`config.mk`:
```
export PLATFORM = ihp-sg13g2
export DESIGN_NAME = gamecube_cmd_serializer
export DESIGN_NICKNAME = d
export VERILOG_FILES = /design/src/rtl/gamecube_pkg.sv /design/src/rtl/gc_edge_detect.sv /design/src/rtl/gamecube_cmd_serializer.sv
export SDC_FILE = /design/constraint.sdc
export NUM_CORES = 1
export LEC_CHECK = 0
export ABC_AREA = 0
export BUFFER_PORTS_ARGS = -buffer_cell sg13g2_buf_2
export CAP_MARGIN = 20
export CORE_MARGIN = 30
export CORE_UTILIZATION = 35
export DETAILED_ROUTE_END_ITERATION = 7
export PLACE_DENSITY_LB_ADDON = 0.05
export SETUP_SLACK_MARGIN = 0.1
export SYNTH_ARGS = -nofsm -noshare
export SYNTH_HDL_FRONTEND = slang
export SYNTH_SLANG_ARGS = --single-unit
```
`constraint.sdc`:
```
create_clock -name CLK -period 3.2 [get_ports CLK]
set_clock_uncertainty 0.2 [all_clocks]
set_input_delay 0.64 -clock CLK [delete_from_list [all_inputs] [get_ports CLK]]
set_output_delay 0.64 -clock CLK [all_outputs]
set_load 0.01 [all_outputs]
```
`src/rtl/gamecube_pkg.sv`:
```
// Shared definitions for the Gamecube command path: serializer state
// encoding and protocol constants.
package gamecube_pkg;

    typedef enum logic [1:0] {
        IDLE  = 2'd0,
        SEND  = 2'd1,
        STOP  = 2'd2,
        DRAIN = 2'd3
    } state_t;

    // Every command ends with a single '1' stop bit
    localparam logic GC_STOP_BIT = 1'b1;

    // Standard 3-byte controller poll command
    localparam logic [23:0] GC_POLL_CMD = 24'h400300;

    // Transmitter cycles per bit symbol
    localparam int GC_BITS_PER_SYMBOL = 4;

endpackage

```
`src/rtl/gc_edge_detect.sv`:
```
// Registers a level signal and reports its rising and falling transitions
// relative to the previous sample. Shared with the receiver path.
module gc_edge_detect (
    input  logic clk,
    input  logic rst,
    input  logic sig,
    output logic rise,
    output logic fall
);

    logic sig_q;

    // Hold the previous sample so a transition can be seen on the next cycle
    always_ff @(posedge clk) begin
        if (rst) begin
            sig_q <= 1'b0;
        end else begin
            sig_q <= sig;
        end
    end

    assign rise = sig & ~sig_q;
    assign fall = ~sig & sig_q;

endmodule

```
`src/rtl/gamecube_cmd_serializer.sv`:
```
// Feeds a 1..MAX_BYTES command to the Gamecube bit transmitter one bit at a
// time (first byte first, MSB first, then a '1' stop bit). Each BUSY_IN rise
// means the transmitter took the current bit. DONE pulses once the
// transmitter drops BUSY after the stop bit.
// Optional build macro GC_SER_TIMEOUT_EN adds a watchdog that aborts with an
// ERR pulse when the transmitter stalls for TIMEOUT_CYCLES cycles.
module gamecube_cmd_serializer
    import gamecube_pkg::*;
#(
    parameter int MAX_BYTES      = 3,
    parameter int LEN_W          = $clog2(MAX_BYTES + 1),
    parameter int TIMEOUT_CYCLES = 16
) (
    input  logic                   CLK,
    input  logic                   RST,
    input  logic                   START,
    input  logic [8*MAX_BYTES-1:0] DATA,
    input  logic [LEN_W-1:0]       LEN,
    input  logic                   BUSY_IN,
    output logic                   n_SEND_OUT,
    output logic                   TX_OUT,
    output logic                   BUSY,
    output logic                   DONE,
    output logic                   ERR
);

    localparam int DATA_BITS = 8 * MAX_BYTES;
    localparam int CNT_W     = $clog2(DATA_BITS + 1);

    state_t               state;
    logic [DATA_BITS-1:0] shreg;
    logic [CNT_W-1:0]     bits_left;
    logic                 rise;
    logic                 fall;
    logic                 len_ok;

    gc_edge_detect u_busy_edge (
        .clk  (CLK),
        .rst  (RST),
        .sig  (BUSY_IN),
        .rise (rise),
        .fall (fall)
    );

    // Commands of zero length or longer than the buffer are dropped
    assign len_ok = (LEN != '0) && (LEN <= LEN_W'(MAX_BYTES));

`ifdef GC_SER_TIMEOUT_EN
    localparam int WD_W = $clog2(TIMEOUT_CYCLES + 1);

    logic [WD_W-1:0] wd_cnt;
    logic            wd_clear;
    logic            wd_hit;

    // Watchdog restarts on every sign of transmitter progress and idles in IDLE
    always_comb begin
        wd_clear = 1'b1;
        case (state)
            SEND, STOP: wd_clear = rise;
            DRAIN:      wd_clear = fall;
            default:    wd_clear = 1'b1;
        endcase
        wd_hit = !wd_clear && (wd_cnt == WD_W'(TIMEOUT_CYCLES - 1));
    end
`else
    assign ERR = 1'b0;
`endif

    // Command sequencer: load, shift out on each accepted bit, stop bit, drain
    always_ff @(posedge CLK) begin
        if (RST) begin
            state      <= IDLE;
            n_SEND_OUT <= 1'b1;
            TX_OUT     <= 1'b1;
            BUSY       <= 1'b0;
            DONE       <= 1'b0;
            bits_left  <= '0;
`ifdef GC_SER_TIMEOUT_EN
            ERR        <= 1'b0;
            wd_cnt     <= '0;
`endif
        end else begin
            DONE <= 1'b0;
`ifdef GC_SER_TIMEOUT_EN
            ERR <= 1'b0;
            if (wd_clear) begin
                wd_cnt <= '0;
            end else begin
                wd_cnt <= wd_cnt + 1'b1;
            end
`endif
            case (state)
                IDLE: begin
                    if (START && len_ok) begin
                        shreg      <= DATA;
                        bits_left  <= CNT_W'(LEN) << 3;
                        BUSY       <= 1'b1;
                        n_SEND_OUT <= 1'b0;
                        TX_OUT     <= DATA[DATA_BITS-1];
                        state      <= SEND;
                    end
                end
                SEND: begin
                    if (rise) begin
                        if (bits_left == CNT_W'(1)) begin
                            TX_OUT <= GC_STOP_BIT;
                            state  <= STOP;
                        end else begin
                            shreg  <= shreg << 1;
                            TX_OUT <= shreg[DATA_BITS-2];
                        end
                        bits_left <= bits_left - 1'b1;
                    end
                end
                STOP: begin
                    if (rise) begin
                        n_SEND_OUT <= 1'b1;
                        TX_OUT     <= GC_STOP_BIT;
                        state      <= DRAIN;
                    end
                end
                DRAIN: begin
                    if (fall) begin
                        DONE  <= 1'b1;
                        BUSY  <= 1'b0;
                        state <= IDLE;
                    end
                end
                default: state <= IDLE;
            endcase
`ifdef GC_SER_TIMEOUT_EN
            if (wd_hit) begin
                state      <= IDLE;
                n_SEND_OUT <= 1'b1;
                TX_OUT     <= 1'b1;
                BUSY       <= 1'b0;
                ERR        <= 1'b1;
                wd_cnt     <= '0;
            end
`endif
        end
    end

endmodule
```
`ihp-sg13g2_excerpts/config.mk`:
```
# From ihp-sg13g2/config.mk (excerpt)
# The design's config.mk overrides what is set with ?=.
export DONT_USE_CELLS += \
sg13g2_lgcp_1 \
sg13g2_sighold \
sg13g2_slgcp_1 \
sg13g2_dfrbp_2
export MIN_ROUTING_LAYER    ?= Metal2
export MAX_ROUTING_LAYER    ?= Metal5
```
`ihp-sg13g2_excerpts/tech.lef`:
```
# From ihp-sg13g2/lef/sg13g2_tech.lef (excerpt)
LAYER Metal2
  TYPE ROUTING ;
  DIRECTION VERTICAL ;
  PITCH 0.48 ;
  WIDTH 0.20 ;
END Metal2
LAYER Metal3
  TYPE ROUTING ;
  DIRECTION HORIZONTAL ;
  PITCH 0.42 ;
  WIDTH 0.20 ;
END Metal3
LAYER Metal4
  TYPE ROUTING ;
  DIRECTION VERTICAL ;
  PITCH 0.48 ;
  WIDTH 0.20 ;
END Metal4
LAYER Metal5
  TYPE ROUTING ;
  DIRECTION HORIZONTAL ;
  PITCH 0.42 ;
  WIDTH 0.20 ;
END Metal5
# From ihp-sg13g2/lef/sg13g2_stdcell.lef (excerpt)
SITE CoreSite
  CLASS CORE ;
  SIZE 0.48 BY 3.78 ;
END CoreSite
```
`ihp-sg13g2_excerpts/setRC.tcl`:
```
# From ihp-sg13g2/setRC.tcl (excerpt)
# kohm/um and pF/um, for estimates until the routed wires are extracted.
set_layer_rc -layer Metal2 -resistance 2.53519E-03 -capacitance 1.69121E-04
set_layer_rc -layer Metal3 -resistance 1.54329E-03 -capacitance 1.82832E-04
set_layer_rc -layer Metal4 -resistance 6.31424E-04 -capacitance 1.66454E-04
set_layer_rc -layer Metal5 -resistance 6.84051E-04 -capacitance 8.57431E-05
set_wire_rc -signal -resistance 2.07259E-03 -capacitance 1.73072E-04
set_wire_rc -clock -resistance 2.48603E-03 -capacitance 1.44812E-04
```
`ihp-sg13g2_excerpts/cells.lib`:
```
/* An excerpt, not the whole library; the values are those that the flow read. It holds, for a
   selection of cell families, the type with the most total area after synthesis of run 1. It also
   covers part of the worst setup path after layout of run 1. Some of that path's arcs have their
   delay table, in full. Of an arc's conditions, only those that set its delay on the path are kept.
   Everything else is left out. */
/* ihp-sg13g2/lib/sg13g2_stdcell_typ_1p20V_25C.lib */
library (sg13g2_stdcell_typ_1p20V_25C) {
  delay_model : table_lookup;
  capacitive_load_unit (1,pf);
  leakage_power_unit : "1pW";
  time_unit : "1ns";
  voltage_unit : "1V";
  nom_temperature : 25;
  nom_voltage : 1.2;
  operating_conditions (sg13g2_stdcell_typ_1p20V_25C) {
    process : 1;
    temperature : 25;
    voltage : 1.2;
  }
  lu_table_template (TIMING_DELAY_7x7ds1) {
    variable_1 : input_net_transition;
    variable_2 : total_output_net_capacitance;
  }
  cell (sg13g2_a21oi_1) {
    area : 9.072;
    cell_leakage_power : 114.477;
    pin (Y) {
      direction : "output";
      function : "!((A1*A2)+B1)";
    }
    pin (A1) {
      direction : "input";
      capacitance : 0.00301392;
    }
    pin (A2) {
      direction : "input";
      capacitance : 0.00304949;
    }
    pin (B1) {
      direction : "input";
      capacitance : 0.00287829;
    }
  }
  cell (sg13g2_dfrbpq_1) {
    area : 48.9888;
    cell_leakage_power : 510.516;
    pin (Q) {
      direction : "output";
      function : "IQ";
    }
    pin (CLK) {
      direction : "input";
      capacitance : 0.00276968;
    }
    pin (D) {
      direction : "input";
      capacitance : 0.00141962;
    }
    pin (RESET_B) {
      direction : "input";
      capacitance : 0.00508666;
    }
    ff (IQ,IQN) {
      clear : "RESET_B'";
      clocked_on : "CLK";
      next_state : "D";
    }
  }
  cell (sg13g2_mux2_1) {
    area : 18.144;
    cell_leakage_power : 246.339;
    pin (X) {
      direction : "output";
      function : "(!S*A0)+(S*A1)";
    }
    pin (A0) {
      direction : "input";
      capacitance : 0.00278055;
    }
    pin (A1) {
      direction : "input";
      capacitance : 0.00288461;
    }
    pin (S) {
      direction : "input";
      capacitance : 0.00505031;
    }
  }
  cell (sg13g2_mux2_2) {
    area : 19.9584;
    pin (X) {
      direction : "output";
      function : "(!S*A0)+(S*A1)";
      timing () {
        related_pin : "S";
        timing_sense : negative_unate;
        timing_type : combinational;
        when : "(A0 * !A1)";
        cell_fall (TIMING_DELAY_7x7ds1) {
          index_1 ("0.0186, 0.0966, 0.174, 0.3294, 0.6408, 1.263, 2.5074");
          index_2 ("0.001, 0.0468, 0.078, 0.1296, 0.216, 0.36, 0.6");
          values ( \
            "0.15996, 0.238554, 0.27659, 0.335951, 0.43254, 0.592519, 0.858846", \
            "0.193317, 0.272163, 0.310003, 0.369416, 0.466192, 0.626262, 0.892759", \
            "0.214624, 0.293276, 0.331283, 0.390525, 0.48729, 0.647503, 0.913652", \
            "0.245266, 0.323874, 0.36169, 0.42102, 0.517797, 0.677954, 0.944068", \
            "0.28999, 0.36845, 0.406695, 0.465923, 0.56268, 0.722743, 0.98889", \
            "0.352524, 0.431608, 0.469421, 0.528779, 0.62552, 0.785975, 1.05203", \
            "0.437078, 0.517357, 0.555379, 0.61486, 0.71183, 0.872073, 1.13843" \
          );
        }
      }
    }
    pin (A0) {
      direction : "input";
      capacitance : 0.00277208;
    }
    pin (A1) {
      direction : "input";
      capacitance : 0.00287527;
    }
    pin (S) {
      direction : "input";
      capacitance : 0.00504218;
    }
  }
  cell (sg13g2_nand3b_1) {
    area : 12.7008;
    pin (Y) {
      direction : "output";
      function : "!(!A_N*B*C)";
      timing () {
        related_pin : "A_N";
        timing_sense : positive_unate;
        timing_type : combinational;
        cell_fall (TIMING_DELAY_7x7ds1) {
          index_1 ("0.0186, 0.0966, 0.174, 0.3294, 0.6408, 1.263, 2.5074");
          index_2 ("0.001, 0.0234, 0.039, 0.0648, 0.108, 0.18, 0.3");
          values ( \
            "0.0761481, 0.214057, 0.307378, 0.461502, 0.71923, 1.14883, 1.86472", \
            "0.107709, 0.245637, 0.339225, 0.493611, 0.751407, 1.18122, 1.89755", \
            "0.127132, 0.265134, 0.35891, 0.513288, 0.772956, 1.2013, 1.91731", \
            "0.155041, 0.292877, 0.386609, 0.541097, 0.799201, 1.22905, 1.94541", \
            "0.192686, 0.330485, 0.424028, 0.578499, 0.836764, 1.26663, 1.98261", \
            "0.239366, 0.381156, 0.473999, 0.627672, 0.88559, 1.31557, 2.03175", \
            "0.293573, 0.447047, 0.540555, 0.693723, 0.950757, 1.38022, 2.09688" \
          );
        }
      }
    }
    pin (A_N) {
      direction : "input";
      capacitance : 0.00222256;
    }
    pin (B) {
      direction : "input";
      capacitance : 0.00297309;
    }
    pin (C) {
      direction : "input";
      capacitance : 0.00298984;
    }
  }
  cell (sg13g2_o21ai_1) {
    area : 9.072;
    cell_leakage_power : 126.64;
    pin (Y) {
      direction : "output";
      function : "!((A1+A2)*B1)";
      timing () {
        related_pin : "A1";
        timing_sense : negative_unate;
        timing_type : combinational;
        cell_fall (TIMING_DELAY_7x7ds1) {
          index_1 ("0.0186, 0.0966, 0.174, 0.3294, 0.6408, 1.263, 2.5074");
          index_2 ("0.001, 0.0234, 0.039, 0.0648, 0.108, 0.18, 0.3");
          values ( \
            "0.0463427, 0.141384, 0.206096, 0.312835, 0.491527, 0.788969, 1.28459", \
            "0.0732122, 0.176555, 0.241735, 0.348663, 0.527427, 0.824863, 1.32033", \
            "0.089886, 0.206298, 0.274053, 0.382101, 0.560917, 0.858647, 1.35448", \
            "0.11147, 0.254549, 0.329951, 0.444608, 0.626838, 0.925009, 1.42063", \
            "0.137592, 0.328458, 0.419869, 0.550991, 0.749079, 1.05726, 1.55546", \
            "0.166737, 0.433131, 0.552685, 0.716619, 0.949946, 1.29328, 1.81636", \
            "0.199399, 0.565233, 0.732938, 0.954609, 1.25187, 1.66783, 2.264" \
          );
        }
      }
    }
    pin (A1) {
      direction : "input";
      capacitance : 0.00337155;
    }
    pin (A2) {
      direction : "input";
      capacitance : 0.0033406;
    }
    pin (B1) {
      direction : "input";
      capacitance : 0.00320963;
    }
  }
}
```
Use of the excerpt's cells after synthesis of run 1.
Instances and area: dfrbpq_1 (number 35, total area 1714.6 sq um); mux2_1 (number 40, total area 725.8 sq um); o21ai_1 (number 13, total area 117.9 sq um); mux2_2 (number 4, total area 79.8 sq um); a21oi_1 (number 7, total area 63.5 sq um); nand3b_1 (number 2, total area 25.4 sq um); other types (22) (number 58, total area 584.2 sq um); all cells (number 159, total area 3311.3 sq um).

Cell delays on the worst setup path of the routed design of run 1. With extracted wires. A load is pins plus wire; the timer also models wire resistance, so a delay can differ from the table's value at that load.

Path kind: input to register. Arrival at the input port: 0.6400 ns.

Arc by arc: buf_2 (arc A->X, transitions rise->rise, input wire delay 0.0001 ns, slew at the input 0.0002 ns, output load 0.0110 pF, arc delay 0.0624 ns, output arrival 0.7025 ns); o21ai_1 (arc A1->Y, transitions rise->fall, input wire delay 0.0000 ns, slew at the input 0.0324 ns, output load 0.0248 pF, arc delay 0.1532 ns, output arrival 0.8558 ns); nand3b_1 (arc A_N->Y, transitions fall->fall, input wire delay 0.0002 ns, slew at the input 0.1570 ns, output load 0.0141 pF, arc delay 0.2033 ns, output arrival 1.0592 ns); a221oi_1 (arc A1->Y, transitions fall->rise, input wire delay 0.0001 ns, slew at the input 0.1428 ns, output load 0.0392 pF, arc delay 0.4906 ns, output arrival 1.5500 ns); buf_1 (arc A->X, transitions rise->rise, input wire delay 0.0004 ns, slew at the input 0.5355 ns, output load 0.0445 pF, arc delay 0.2916 ns, output arrival 1.8420 ns); mux2_2 (arc S->X, transitions rise->fall, input wire delay 0.0003 ns, slew at the input 0.1880 ns, output load 0.0033 pF, arc delay 0.2213 ns, output arrival 2.0636 ns).

Data arrival time: 2.0636 ns. Required time: 3.1099 ns. Path slack: 1.0463 ns.

==> results of run 1 <==
## final timing paths
check            from        end  slack (ns)  depth (start not counted)
min          shreg[0]   shreg[0]        0.11                          2
max reg2reg  state[0]  shreg[20]        1.34                          5
min reg2reg  shreg[0]   shreg[0]        0.11                          2
max            LEN[0]  shreg[20]        1.05                          6
## worst max-delay path: stages
cell      delay, ns
buf_2          0.06
o21ai_1        0.15
nand3b_1       0.20
a221oi_1       0.49
buf_1          0.29
mux2_2         0.22
## power groups by stage
stage	Clock [W]	Sequential, W	Combinational, W
4_1_cts	0.000221	0.000772	0.000166
6_report	0.000212	0.000770	0.000163
3_3_place_gp	0	0.000774	0.000159
2_1_floorplan	0	0.000762	0.000134
3_5_place_dp	0	0.000779	0.000164
5_1_grt	0.000238	0.000779	0.000180
## per-stage QoR
step / total power (W) / worst slack [ns] / cells / hold WS, ns
3_3_place_gp: 0.000934 / 0.851 / 225 / 0.0962
3_5_place_dp: 0.000943 / 0.763 / 225 / 0.0951
2_1_floorplan: 0.000897 / 1.40 / 193 / 0.0815
5_1_grt: 0.00120 / 0.921 / 239 / 0.123
6_report: 0.00114 / 1.05 / 239 / 0.110
4_1_cts: 0.00116 / 1.02 / 239 / 0.109
## cell families after synthesis
family | count (synthesis)
compound gates | 23
xor+xnor | 3
other cells | 2
simple gates | 37
buf+inv | 15
flops | 35
mux | 44
## metal layers
layer | GRT usage, % | part of all wire (%) | wire length, um | up-vias
Metal1 | - | - | - | 713
Metal4 | 0 | 0.65 | 40 | 0
Metal3 | 5.57 | 45 | 2740 | 14
Metal2 | 8.97 | 55 | 3350 | 584
Metal5 | 0 | 0 | 0 | -
## area by class of cell
type | count | share of cell area, %
Multi-Input combinational cell | 107 | 36.1
Clock inverter | 5 | 0.690
Clock buffer | 9 | 3.31
Inverter | 7 | 0.966
Tie cell | 36 | 6.62
Sequential cell | 35 | 43.4
Timing Repair Buffer | 40 | 8.87
## state kept, by name (all words and copies together), names as in the netlist
register and flops:
shreg 23, bits_left 5, state 2, BUSY 1, DONE 1, TX_OUT 1
n_SEND_OUT 1, u_busy_edge.sig_q 1
## placed cells by master (no fill, tap or decap), types with 3 or more instances in the layout
master,count
tiehi,35
nor3_1,7
buf_2,33
buf_4,9
o21ai_1,13
mux2_2,4
nor2_1,4
inv_1,12
nor2b_1,4
dfrbpq_1,35
mux2_1,40
and2_1,4
xnor2_1,3
a21oi_1,7
nand2_1,3
nand2b_1,4
buf_1,7
==> flow_results.xml, run 1 <==
<?xml version="1.0" encoding="UTF-8"?>
<metrics>
  <group name="timing">
    <metric name="timing.final.max_slew_violations" unit="">0</metric>
    <metric name="period_needed" unit="ns">2.15</metric>
    <metric name="worst_pin_slew" unit="ns">0.536</metric>
    <metric name="fanout_violations" unit="">0</metric>
    <metric name="fin_setup_tns" unit="ns">0</metric>
    <metric name="layout_worst_path_cycle_share" unit="%">67.3</metric>
    <metric name="timing.fmax" unit="MHz">464</metric>
    <metric name="report.final.hold_viol_count" unit="">0</metric>
    <metric name="number_of_endpoints_failing_setup_at_the_final_stage" unit="">0</metric>
    <metric name="slew-limit-headroom" unit="%">78.6</metric>
    <metric name="grt_setup_unrepaired" unit="">no</metric>
  </group>
  <group name="min_path">
    <metric name="hold_path.class" unit="">reg2reg</metric>
  </group>
  <group name="global_route">
    <metric name="grt.overflow.total" unit="">0</metric>
    <metric name="grt_first_pass_wirelength" unit="um">9370</metric>
    <metric name="grt_pass1_vias" unit="">1440</metric>
    <metric name="grt_max_degree" unit="">9</metric>
    <metric name="grt_use_total" unit="%">3.54</metric>
    <metric name="antenna_found_initial" unit="">0</metric>
  </group>
  <group name="die">
    <metric name="start_util" unit="%">36.1</metric>
    <metric name="core_area" unit="mm^2">0.00916</metric>
    <metric name="floorplan.die.height" unit="um">157</metric>
    <metric name="floorplan.tapcells" unit="">0</metric>
    <metric name="placement_rows" unit="">25</metric>
    <metric name="dieArea" unit="mm^2">0.0247</metric>
    <metric name="num_io_pins" unit="">35</metric>
    <metric name="die_w" unit="um">157</metric>
  </group>
  <group name="yosys">
    <metric name="synthesis.area" unit="mm^2">0.00331</metric>
    <metric name="syn_inst" unit="">159</metric>
    <metric name="cell_with_the_most_instances_after_synthesis" unit="">mux2_1</metric>
    <metric name="synth_simple_gate_area_share" unit="%">10.6</metric>
    <metric name="post_synth_most_frequent_cells" unit="">mux2_1 (40), dfrbpq_1 (35), o21ai_1 (13)</metric>
    <metric name="synth_area_leader_cell" unit="">dfrbpq_1</metric>
    <metric name="number_of_distinct_library_cell_variants_in_the_gate_level_netlist_after_synthesis" unit="">28</metric>
    <metric name="synthFlopType" unit="">dfrbpq_1</metric>
    <metric name="syn_avg_cell_area" unit="um^2">20.8</metric>
    <metric name="synth_compound_area_share" unit="%">6.74</metric>
    <metric name="synth_warnings" unit="">1</metric>
    <metric name="number_of_storage_elements_in_the_synthesis_netlist" unit="">35</metric>
    <metric name="synth.area.mux_share" unit="%">24.3</metric>
    <metric name="synth_comb_area_leader" unit="">multiplexers</metric>
    <metric name="seq_area_frac_synth" unit="%">51.8</metric>
    <metric name="ys_top_cells_by_area" unit="">dfrbpq_1 (52%), mux2_1 (22%), o21ai_1 (3.6%), mux2_2 (2.4%), a21oi_1 (1.9%)</metric>
    <metric name="synth_xor_xnor_area_share" unit="%">1.32</metric>
    <metric name="top_area_cell_type_share_of_the_netlist_area" unit="%">51.8</metric>
  </group>
  <group name="pwr">
    <metric name="power_density" unit="mW/mm^2">290</metric>
    <metric name="clock_power_share" unit="%">18.5</metric>
    <metric name="power.sequential.fraction" unit="%">67.2</metric>
    <metric name="p_switching" unit="W">0.000201</metric>
    <metric name="part_of_the_total_power_dissipated_in_combinational_logic" unit="%">14.3</metric>
    <metric name="internal-power" unit="W">0.000943</metric>
    <metric name="p_leak" unit="nW">341</metric>
    <metric name="switching_portion_of_total_power" unit="%">17.6</metric>
    <metric name="vdd_ir_drop_max" unit="mV">0.879</metric>
  </group>
  <group name="cts">
    <metric name="cts-resized-gates" unit="">0</metric>
    <metric name="cts-root-buf" unit="">buf_4</metric>
    <metric name="tritoncts_sink_count" unit="">35</metric>
    <metric name="clock_tree.buffer_depth" unit="">2</metric>
    <metric name="cts.reportedPaths.clkPinSlew" unit="ns">0.04</metric>
    <metric name="cts_made_buffers" unit="">9</metric>
    <metric name="cts_tree" unit="">built</metric>
    <metric name="cts_hold_buf" unit="">0</metric>
    <metric name="clk-insertion-delay-late" unit="ns">0.22</metric>
    <metric name="cts_post_setup_buffers_inserted" unit="">0</metric>
    <metric name="h_tree_depth_reported_by_cts" unit="">3</metric>
  </group>
  <group name="final_layout">
    <metric name="final_design_area_no_fill" unit="mm^2">0.00395</metric>
    <metric name="num-nets-final" unit="">266</metric>
    <metric name="final_layout_size_suffix_gt1_share" unit="%">19.2</metric>
    <metric name="postLayoutCoreUtil" unit="%">43.1</metric>
    <metric name="antenna-diode-count" unit="">0</metric>
    <metric name="area_growth_syn_to_layout" unit="%">19.2</metric>
    <metric name="seqCellArea" unit="mm^2">0.00171</metric>
    <metric name="filler_cell_count" unit="">582</metric>
    <metric name="multiInputGateArea" unit="mm^2">0.00142</metric>
  </group>
  <group name="critical_path">
    <metric name="cp_data_arrival_time" unit="ns">2.06</metric>
    <metric name="path_max_fanout" unit="">7</metric>
    <metric name="end_kind" unit="">flop</metric>
    <metric name="critical_path_class" unit="">in2reg</metric>
    <metric name="cp.required" unit="ns">3.11</metric>
    <metric name="crit_path_start_kind" unit="">input pin</metric>
  </group>
  <group name="placed_design">
    <metric name="gpl.final_weighted_congestion" unit="">0.491</metric>
    <metric name="portBuffers" unit="">33</metric>
    <metric name="placed_cell_area" unit="mm^2">0.00379</metric>
    <metric name="dp.final_hpwl" unit="um">5000</metric>
  </group>
  <group name="routing">
    <metric name="drcViolationCount" unit="">0</metric>
    <metric name="totalWireLength" unit="um">6130</metric>
    <metric name="via_per_inst" unit="">5.49</metric>
    <metric name="drt_pre_antenna_iters" unit="">4</metric>
    <metric name="final_antenna_net_count" unit="">0</metric>
    <metric name="vias" unit="">1311</metric>
    <metric name="drt-wirelength-per-cell" unit="um">25.6</metric>
    <metric name="initialDrtViolationCount" unit="">42</metric>
  </group>
  <group name="status">
    <metric name="result_of_the_run" unit="">complete, no violations</metric>
  </group>
  <group name="run">
    <metric name="timing.max_cap.violations" unit="">0</metric>
  </group>
</metrics>
Note: power is estimated with default switching activity, not from simulation.
==> run 2: changes to the inputs <==
ABC_AREA = 1   (was 0)
clock period = 2.19 ns   (was 3.2 ns; I/O delays follow)
==> flow_results.xml, run 2 <==
<?xml version="1.0" encoding="UTF-8"?>
<metrics>
  <group name="die">
    <metric name="dieArea" unit="mm^2">0.0258</metric>
    <metric name="floorplan.tapcells" unit="">0</metric>
    <metric name="floorplan.die.height" unit="um">161</metric>
    <metric name="placement_rows" unit="">26</metric>
    <metric name="core_area" unit="mm^2">0.00986</metric>
    <metric name="num_io_pins" unit="">35</metric>
    <metric name="die_w" unit="um">161</metric>
    <metric name="start_util" unit="%">35.9</metric>
  </group>
  <group name="yosys">
    <metric name="number_of_distinct_library_cell_variants_in_the_gate_level_netlist_after_synthesis" unit="">25</metric>
    <metric name="synth.area.mux_share" unit="%">11.3</metric>
    <metric name="synth_simple_gate_area_share" unit="%">29.0</metric>
    <metric name="synthFlopType" unit="">dfrbpq_1</metric>
    <metric name="synthesis.area" unit="mm^2">0.00354</metric>
    <metric name="number_of_storage_elements_in_the_synthesis_netlist" unit="">35</metric>
    <metric name="seq_area_frac_synth" unit="%">48.4</metric>
    <metric name="post_synth_most_frequent_cells" unit="">nand2_1 (75), dfrbpq_1 (35), nand3_1 (27), mux2_1 (22)</metric>
    <metric name="synth_area_leader_cell" unit="">dfrbpq_1</metric>
    <metric name="top_area_cell_type_share_of_the_netlist_area" unit="%">48.4</metric>
    <metric name="syn_inst" unit="">226</metric>
    <metric name="synth_compound_area_share" unit="%">3.84</metric>
    <metric name="ys_top_cells_by_area" unit="">dfrbpq_1 (48%), nand2_1 (15%), mux2_1 (11%), nand3_1 (6.9%), buf_8 (3.3%)</metric>
    <metric name="synth_xor_xnor_area_share" unit="%">0.410</metric>
    <metric name="syn_avg_cell_area" unit="um^2">15.7</metric>
    <metric name="synth_comb_area_leader" unit="">simple AND/OR/NAND/NOR gates</metric>
    <metric name="synth_warnings" unit="">1</metric>
    <metric name="cell_with_the_most_instances_after_synthesis" unit="">nand2_1</metric>
  </group>
  <group name="cts">
    <metric name="clock_tree.buffer_depth" unit="">2</metric>
    <metric name="cts-resized-gates" unit="">0</metric>
    <metric name="cts_hold_buf" unit="">0</metric>
    <metric name="cts.reportedPaths.clkPinSlew" unit="ns">0.04</metric>
    <metric name="cts_made_buffers" unit="">9</metric>
    <metric name="clk-insertion-delay-late" unit="ns">0.23</metric>
    <metric name="tritoncts_sink_count" unit="">35</metric>
    <metric name="cts_tree" unit="">built</metric>
    <metric name="h_tree_depth_reported_by_cts" unit="">3</metric>
    <metric name="cts-root-buf" unit="">buf_4</metric>
    <metric name="cts_post_setup_buffers_inserted" unit="">0</metric>
  </group>
  <group name="global_route">
    <metric name="grt_first_pass_wirelength" unit="um">10400</metric>
    <metric name="antenna_found_initial" unit="">0</metric>
    <metric name="grt_pass1_vias" unit="">1727</metric>
    <metric name="grt_max_degree" unit="">9</metric>
    <metric name="grt.overflow.total" unit="">0</metric>
    <metric name="grt_use_total" unit="%">3.65</metric>
  </group>
  <group name="critical_path">
    <metric name="critPathTopFamily" unit="">buffers and inverters</metric>
    <metric name="cp_data_arrival_time" unit="ns">1.50</metric>
    <metric name="timing.critical_path.slowest_stage_cell" unit="">dfrbpq_1</metric>
    <metric name="crit_cells" unit="">10</metric>
    <metric name="regToRegEndpoint" unit="">shreg[14]</metric>
    <metric name="crit_path_start_kind" unit="">flop</metric>
    <metric name="worstRegToRegCells" unit="">10</metric>
    <metric name="critical_path.endpoint" unit="">shreg[14]</metric>
    <metric name="critical_path_class" unit="">reg2reg</metric>
    <metric name="critPathMaxStageDelay" unit="ns">0.20</metric>
    <metric name="crit-reg2reg-launch" unit="">state[1]</metric>
    <metric name="cp.required" unit="ns">2.10</metric>
    <metric name="end_kind" unit="">flop</metric>
    <metric name="reg2reg_slack" unit="ns">0.60</metric>
    <metric name="worst_setup_startpoint" unit="">state[1]</metric>
    <metric name="critPathBufInv" unit="">5</metric>
    <metric name="path_max_fanout" unit="">8</metric>
    <metric name="critical_path.cell_chain" unit="">inv_2, nand2_2, inv_4, buf_1, nand2_2, nand2_2, buf_1, buf_1, nand3_1, nand2_1</metric>
  </group>
  <group name="run">
    <metric name="timing.max_cap.violations" unit="">0</metric>
  </group>
  <group name="placed_design">
    <metric name="gpl.final_weighted_congestion" unit="">0.498</metric>
    <metric name="portBuffers" unit="">33</metric>
    <metric name="dp.final_hpwl" unit="um">5260</metric>
    <metric name="count_of_placed_standard_cells_including_taps" unit="">299</metric>
  </group>
  <group name="timing">
    <metric name="worst_pin_slew" unit="ns">0.224</metric>
    <metric name="fanout_violations" unit="">0</metric>
    <metric name="report.final.hold_viol_count" unit="">0</metric>
    <metric name="timing.final.max_slew_violations" unit="">0</metric>
    <metric name="number_of_endpoints_failing_setup_at_the_final_stage" unit="">0</metric>
    <metric name="layout_worst_path_cycle_share" unit="%">72.6</metric>
    <metric name="period_needed" unit="ns">1.59</metric>
    <metric name="timing.fmax" unit="MHz">629</metric>
    <metric name="slew-limit-headroom" unit="%">91.1</metric>
    <metric name="fin_setup_tns" unit="ns">0</metric>
    <metric name="grt_setup_unrepaired" unit="">no</metric>
  </group>
  <group name="routing">
    <metric name="vias" unit="">1589</metric>
    <metric name="detailroute.wirelength.metal3" unit="um">2790</metric>
    <metric name="metal2_length" unit="um">3690</metric>
    <metric name="via_per_inst" unit="">5.08</metric>
    <metric name="drt_pre_antenna_iters" unit="">4</metric>
    <metric name="drcViolationCount" unit="">0</metric>
    <metric name="initialDrtViolationCount" unit="">47</metric>
    <metric name="totalWireLength" unit="um">6590</metric>
    <metric name="final_antenna_net_count" unit="">0</metric>
    <metric name="drt-wirelength-per-cell" unit="um">21.0</metric>
    <metric name="metal4RoutedLength" unit="um">109</metric>
  </group>
  <group name="final_layout">
    <metric name="area_growth_syn_to_layout" unit="%">18.7</metric>
    <metric name="seqCellArea" unit="mm^2">0.00171</metric>
    <metric name="num-nets-final" unit="">340</metric>
    <metric name="filler_cell_count" unit="">649</metric>
    <metric name="post_layout_nonfiller_instances" unit="">313</metric>
    <metric name="antenna-diode-count" unit="">0</metric>
    <metric name="mostFrequentLayoutCell" unit="">nand2_1</metric>
    <metric name="max_flop_register" unit="">shreg</metric>
    <metric name="postLayoutCoreUtil" unit="%">42.6</metric>
    <metric name="final_cell_mix" unit="">nand2_1 (75), dfrbpq_1 (35), tiehi (35)</metric>
    <metric name="final_layout_size_suffix_gt1_share" unit="%">16.0</metric>
    <metric name="largest_reg_flops" unit="">23</metric>
    <metric name="reg.largest.list" unit="">shreg x23, bits_left x5, state x2</metric>
    <metric name="multiInputGateArea" unit="mm^2">0.00158</metric>
  </group>
  <group name="pwr">
    <metric name="p_leak" unit="nW">363</metric>
    <metric name="vdd_ir_drop_max" unit="mV">2.68</metric>
    <metric name="power_density" unit="mW/mm^2">478</metric>
  </group>
  <group name="status">
    <metric name="result_of_the_run" unit="">complete, no violations</metric>
  </group>
  <group name="min_path">
    <metric name="hold_path.class" unit="">reg2reg</metric>
  </group>
</metrics>
run 2: worst register-to-register path, stage by stage (launching register included):
cell and delay (ns):
dfrbpq_1 0.20, inv_2 0.04, nand2_2 0.17, inv_4 0.05, buf_1 0.16, nand2_2 0.07
nand2_2 0.09, buf_1 0.16, buf_1 0.16, nand3_1 0.11, nand2_1 0.06
run 2: worst min path at each step:
stage	startpoint	to	slack, ns	cells past startpoint
detailed placement	shreg[8]	shreg[8]	0.08	2
CTS	shreg[8]	shreg[8]	0.09	2
finish	shreg[8]	shreg[8]	0.09	2
floorplan	shreg[0]	shreg[0]	0.06	2
global route	shreg[8]	shreg[8]	0.10	2
global placement	shreg[8]	shreg[8]	0.08	2
run 2: stage by stage:
stage          setup slack [ns]  total power [W]  instance area, um^2  hold slack [ns]
2_1_floorplan             0.890          0.00161                 3790           0.0645
3_3_place_gp              0.540          0.00172                 4050           0.0783
3_5_place_dp              0.520          0.00171                 4050           0.0799
4_1_cts                   0.574          0.00204                 4200           0.0924
5_1_grt                   0.452          0.00213                 4200            0.101
6_report                  0.601          0.00201                 4200           0.0904
run 2: cell families (layout without fill, tap and decap cells):
group | count (synthesis) | after routing
AO/OA/AOI/OAI | 14 | 14
XOR/XNOR | 1 | 1
buffers and inverters | 23 | 76
flip-flops | 35 | 35
multiplexers | 22 | 22
other | 2 | 36
AND/OR/NAND/NOR | 129 | 129
run 2: final cells by class:
cell class / instances / area share, %
Sequential cell: 35 / 40.8
Multi-Input combinational cell: 166 / 37.5
Timing Repair Buffer: 49 / 9.88
Tie cell: 36 / 6.21
Clock buffer: 9 / 3.11
Inverter: 13 / 1.86
Clock inverter: 5 / 0.647
run 2: report_power, final:
part / internal (W) / switching [W]
logic: 0.000213 / 0.000233
registers: 0.00117 / 0.0000772
clock network: 0.000157 / 0.000161
run 2: routing by layer:
layer	up-vias	share of wire, %	GRT usage [%]
Metal3	21	42	5.28
Metal1	896	-	-
Metal2	672	56	9.83
Metal5	-	0	0
Metal4	0	1.7	0
==> run 3: changes to the inputs <==
clock period = 1.49 ns   (was 2.19 ns; I/O delays follow)
==> flow_results.xml, run 3 (synthesized netlist as in run 2, its figures left out) <==
<?xml version="1.0" encoding="UTF-8"?>
<metrics>
  <group name="timing">
    <metric name="slew-limit-headroom" unit="%">92.0</metric>
    <metric name="timing.final.max_slew_violations" unit="">0</metric>
    <metric name="period_needed" unit="ns">1.24</metric>
    <metric name="timing.fmax" unit="MHz">808</metric>
    <metric name="grt_setup_unrepaired" unit="">no</metric>
    <metric name="fanout_violations" unit="">0</metric>
    <metric name="number_of_endpoints_failing_setup_at_the_final_stage" unit="">0</metric>
    <metric name="worst_pin_slew" unit="ns">0.202</metric>
    <metric name="layout_worst_path_cycle_share" unit="%">83.0</metric>
    <metric name="worst_case_setup_margin_in_the_final_layout" unit="ns">0.253</metric>
    <metric name="fin_setup_tns" unit="ns">0</metric>
    <metric name="report.final.hold_viol_count" unit="">0</metric>
  </group>
  <group name="critical_path">
    <metric name="crit-reg2reg-launch" unit="">bits_left[0]</metric>
    <metric name="path_max_fanout" unit="">8</metric>
    <metric name="crit_path_start_kind" unit="">flop</metric>
    <metric name="critical_path.cell_chain" unit="">inv_1, nor2_1, nor2b_2, a21oi_2, buf_4, buf_1, nand3_1, nand2_1</metric>
    <metric name="critical_path_class" unit="">reg2reg</metric>
    <metric name="cp_data_arrival_time" unit="ns">1.15</metric>
    <metric name="worstRegToRegCells" unit="">8</metric>
    <metric name="regToRegEndpoint" unit="">shreg[22]</metric>
    <metric name="critPathMaxStageDelay" unit="ns">0.20</metric>
    <metric name="critPathBufInv" unit="">3</metric>
    <metric name="critPathTopFamily" unit="">simple AND/OR/NAND/NOR gates</metric>
    <metric name="cp.required" unit="ns">1.40</metric>
    <metric name="end_kind" unit="">flop</metric>
    <metric name="reg2reg_slack" unit="ns">0.25</metric>
    <metric name="timing.critical_path.slowest_stage_cell" unit="">dfrbpq_1</metric>
  </group>
  <group name="routing">
    <metric name="metal2_length" unit="um">3580</metric>
    <metric name="drcViolationCount" unit="">0</metric>
    <metric name="totalWireLength" unit="um">6670</metric>
    <metric name="detailroute.wirelength.metal3" unit="um">3050</metric>
    <metric name="vias" unit="">1564</metric>
    <metric name="drt_pre_antenna_iters" unit="">4</metric>
    <metric name="metal4RoutedLength" unit="um">35</metric>
    <metric name="drt-wirelength-per-cell" unit="um">21.1</metric>
    <metric name="via_per_inst" unit="">4.93</metric>
    <metric name="initialDrtViolationCount" unit="">71</metric>
    <metric name="final_antenna_net_count" unit="">0</metric>
  </group>
  <group name="die">
    <metric name="dieArea" unit="mm^2">0.0258</metric>
    <metric name="core_area" unit="mm^2">0.00986</metric>
    <metric name="die_w" unit="um">161</metric>
    <metric name="start_util" unit="%">35.9</metric>
    <metric name="floorplan.tapcells" unit="">0</metric>
    <metric name="floorplan.die.height" unit="um">161</metric>
    <metric name="num_io_pins" unit="">35</metric>
    <metric name="placement_rows" unit="">26</metric>
  </group>
  <group name="cts">
    <metric name="cts.reportedPaths.clkPinSlew" unit="ns">0.04</metric>
    <metric name="cts_tree" unit="">built</metric>
    <metric name="clk-insertion-delay-late" unit="ns">0.23</metric>
    <metric name="tritoncts_sink_count" unit="">35</metric>
    <metric name="h_tree_depth_reported_by_cts" unit="">3</metric>
    <metric name="cts-root-buf" unit="">buf_4</metric>
    <metric name="cts_made_buffers" unit="">9</metric>
    <metric name="clock_tree.buffer_depth" unit="">2</metric>
  </group>
  <group name="placed_design">
    <metric name="placed_cell_area" unit="mm^2">0.00407</metric>
    <metric name="count_of_placed_standard_cells_including_taps" unit="">300</metric>
    <metric name="detailedPlace.worstSlack" unit="ns">0.107</metric>
    <metric name="gpl.final_weighted_congestion" unit="">0.492</metric>
    <metric name="dp.final_hpwl" unit="um">5300</metric>
    <metric name="portBuffers" unit="">33</metric>
  </group>
  <group name="status">
    <metric name="result_of_the_run" unit="">complete, no violations</metric>
  </group>
  <group name="final_layout">
    <metric name="final_layout_size_suffix_gt1_share" unit="%">18.9</metric>
    <metric name="antenna-diode-count" unit="">0</metric>
    <metric name="largest_reg_flops" unit="">23</metric>
    <metric name="mostFrequentLayoutCell" unit="">nand2_1</metric>
    <metric name="final_cell_mix" unit="">nand2_1 (75), buf_2 (40), dfrbpq_1 (35), tiehi (35), nand3_1 (27)</metric>
    <metric name="post_layout_nonfiller_instances" unit="">317</metric>
    <metric name="postLayoutCoreUtil" unit="%">43.2</metric>
    <metric name="final_design_area_no_fill" unit="mm^2">0.00426</metric>
    <metric name="max_flop_register" unit="">shreg</metric>
    <metric name="area_growth_syn_to_layout" unit="%">20.4</metric>
    <metric name="num-nets-final" unit="">344</metric>
    <metric name="filler_cell_count" unit="">643</metric>
    <metric name="reg.largest.list" unit="">shreg x23, bits_left x5, state x2</metric>
  </group>
  <group name="global_route">
    <metric name="grt.overflow.total" unit="">0</metric>
    <metric name="grt_max_degree" unit="">9</metric>
    <metric name="grt_first_pass_wirelength" unit="um">10600</metric>
    <metric name="grt_pass1_vias" unit="">1743</metric>
    <metric name="antenna_found_initial" unit="">0</metric>
    <metric name="grt_use_total" unit="%">3.71</metric>
  </group>
  <group name="min_path">
    <metric name="worstHoldPathCells" unit="">2</metric>
    <metric name="worstHoldEndpoint" unit="">DONE</metric>
    <metric name="min-delay-start" unit="">BUSY_IN</metric>
    <metric name="hold_path.class" unit="">in2reg</metric>
  </group>
  <group name="pwr">
    <metric name="vdd_ir_drop_max" unit="mV">7.22</metric>
    <metric name="p_leak" unit="nW">362</metric>
    <metric name="power_density" unit="mW/mm^2">698</metric>
  </group>
  <group name="run">
    <metric name="timing.max_cap.violations" unit="">0</metric>
  </group>
</metrics>
[run 3: cell types whose count changed in the layout (fill, tap and decap cells not counted)]
cell	previous run	this run
buf_1	16	11
buf_2	33	40
buf_4	9	11
nor2b_1	6	5
nor2b_2	0	1
[run 3: repair_timing]
action	CTS	global route
hold buffers	0	0
endpoints found under the setup margin	8	20
resized for setup	2	1
setup buffers	0	3
pin swaps	0	1
[run 3: where the power goes]
| part | total (W) | switching, W | internal (W) |
|---|---|---|---|
| Sequential | 0.00183 | 0.000110 | 0.00172 |
| Combinational | 0.000681 | 0.000347 | 0.000333 |
| Clock | 0.000469 | 0.000238 | 0.000231 |
| Total | 0.00298 | 0.000695 | 0.00228 |
[run 3: final cells by class]
class                   instances  area [um^2]  area share, %
clock buffers                   9          131           3.06
clock inverters                 5         27.2          0.638
inverters                      13         78.0           1.83
multi-input cells             166         1580           37.1
flip-flops and latches         35         1710           40.2
tie cells                      36          261           6.13
repair buffers                 53          472           11.1
[run 3: worst max path at each step]
stage | from | endpoint | slack [ns] | cells after the start
2_1_floorplan | START | shreg[10] | 0.33 | 7
3_3_place_gp | bits_left[0] | shreg[3] | 0.11 | 8
3_5_place_dp | BUSY_IN | shreg[11] | 0.11 | 9
4_1_cts | bits_left[0] | shreg[8] | 0.12 | 8
5_1_grt | bits_left[0] | shreg[3] | 0.12 | 8
6_report | bits_left[0] | shreg[22] | 0.25 | 8
[run 3: per-stage QoR]
| step | hold slack [ns] | power (W) |
|---|---|---|
| after floorplan | 0.0645 | 0.00236 |
| after detailed placement | 0.0776 | 0.00252 |
| after CTS | 0.0101 | 0.00300 |
| after global placement | 0.0756 | 0.00252 |
| after global routing | 0.0106 | 0.00316 |
| final | 0.0213 | 0.00298 |
[run 3: layer usage]
metal | vias to the layer above | global-route usage [%] | share of wire, %
Metal5 | - | 0 | 0
Metal4 | 0 | 0 | 0.52
Metal3 | 6 | 6.13 | 46
Metal2 | 655 | 9.01 | 54
Metal1 | 903 | - | -
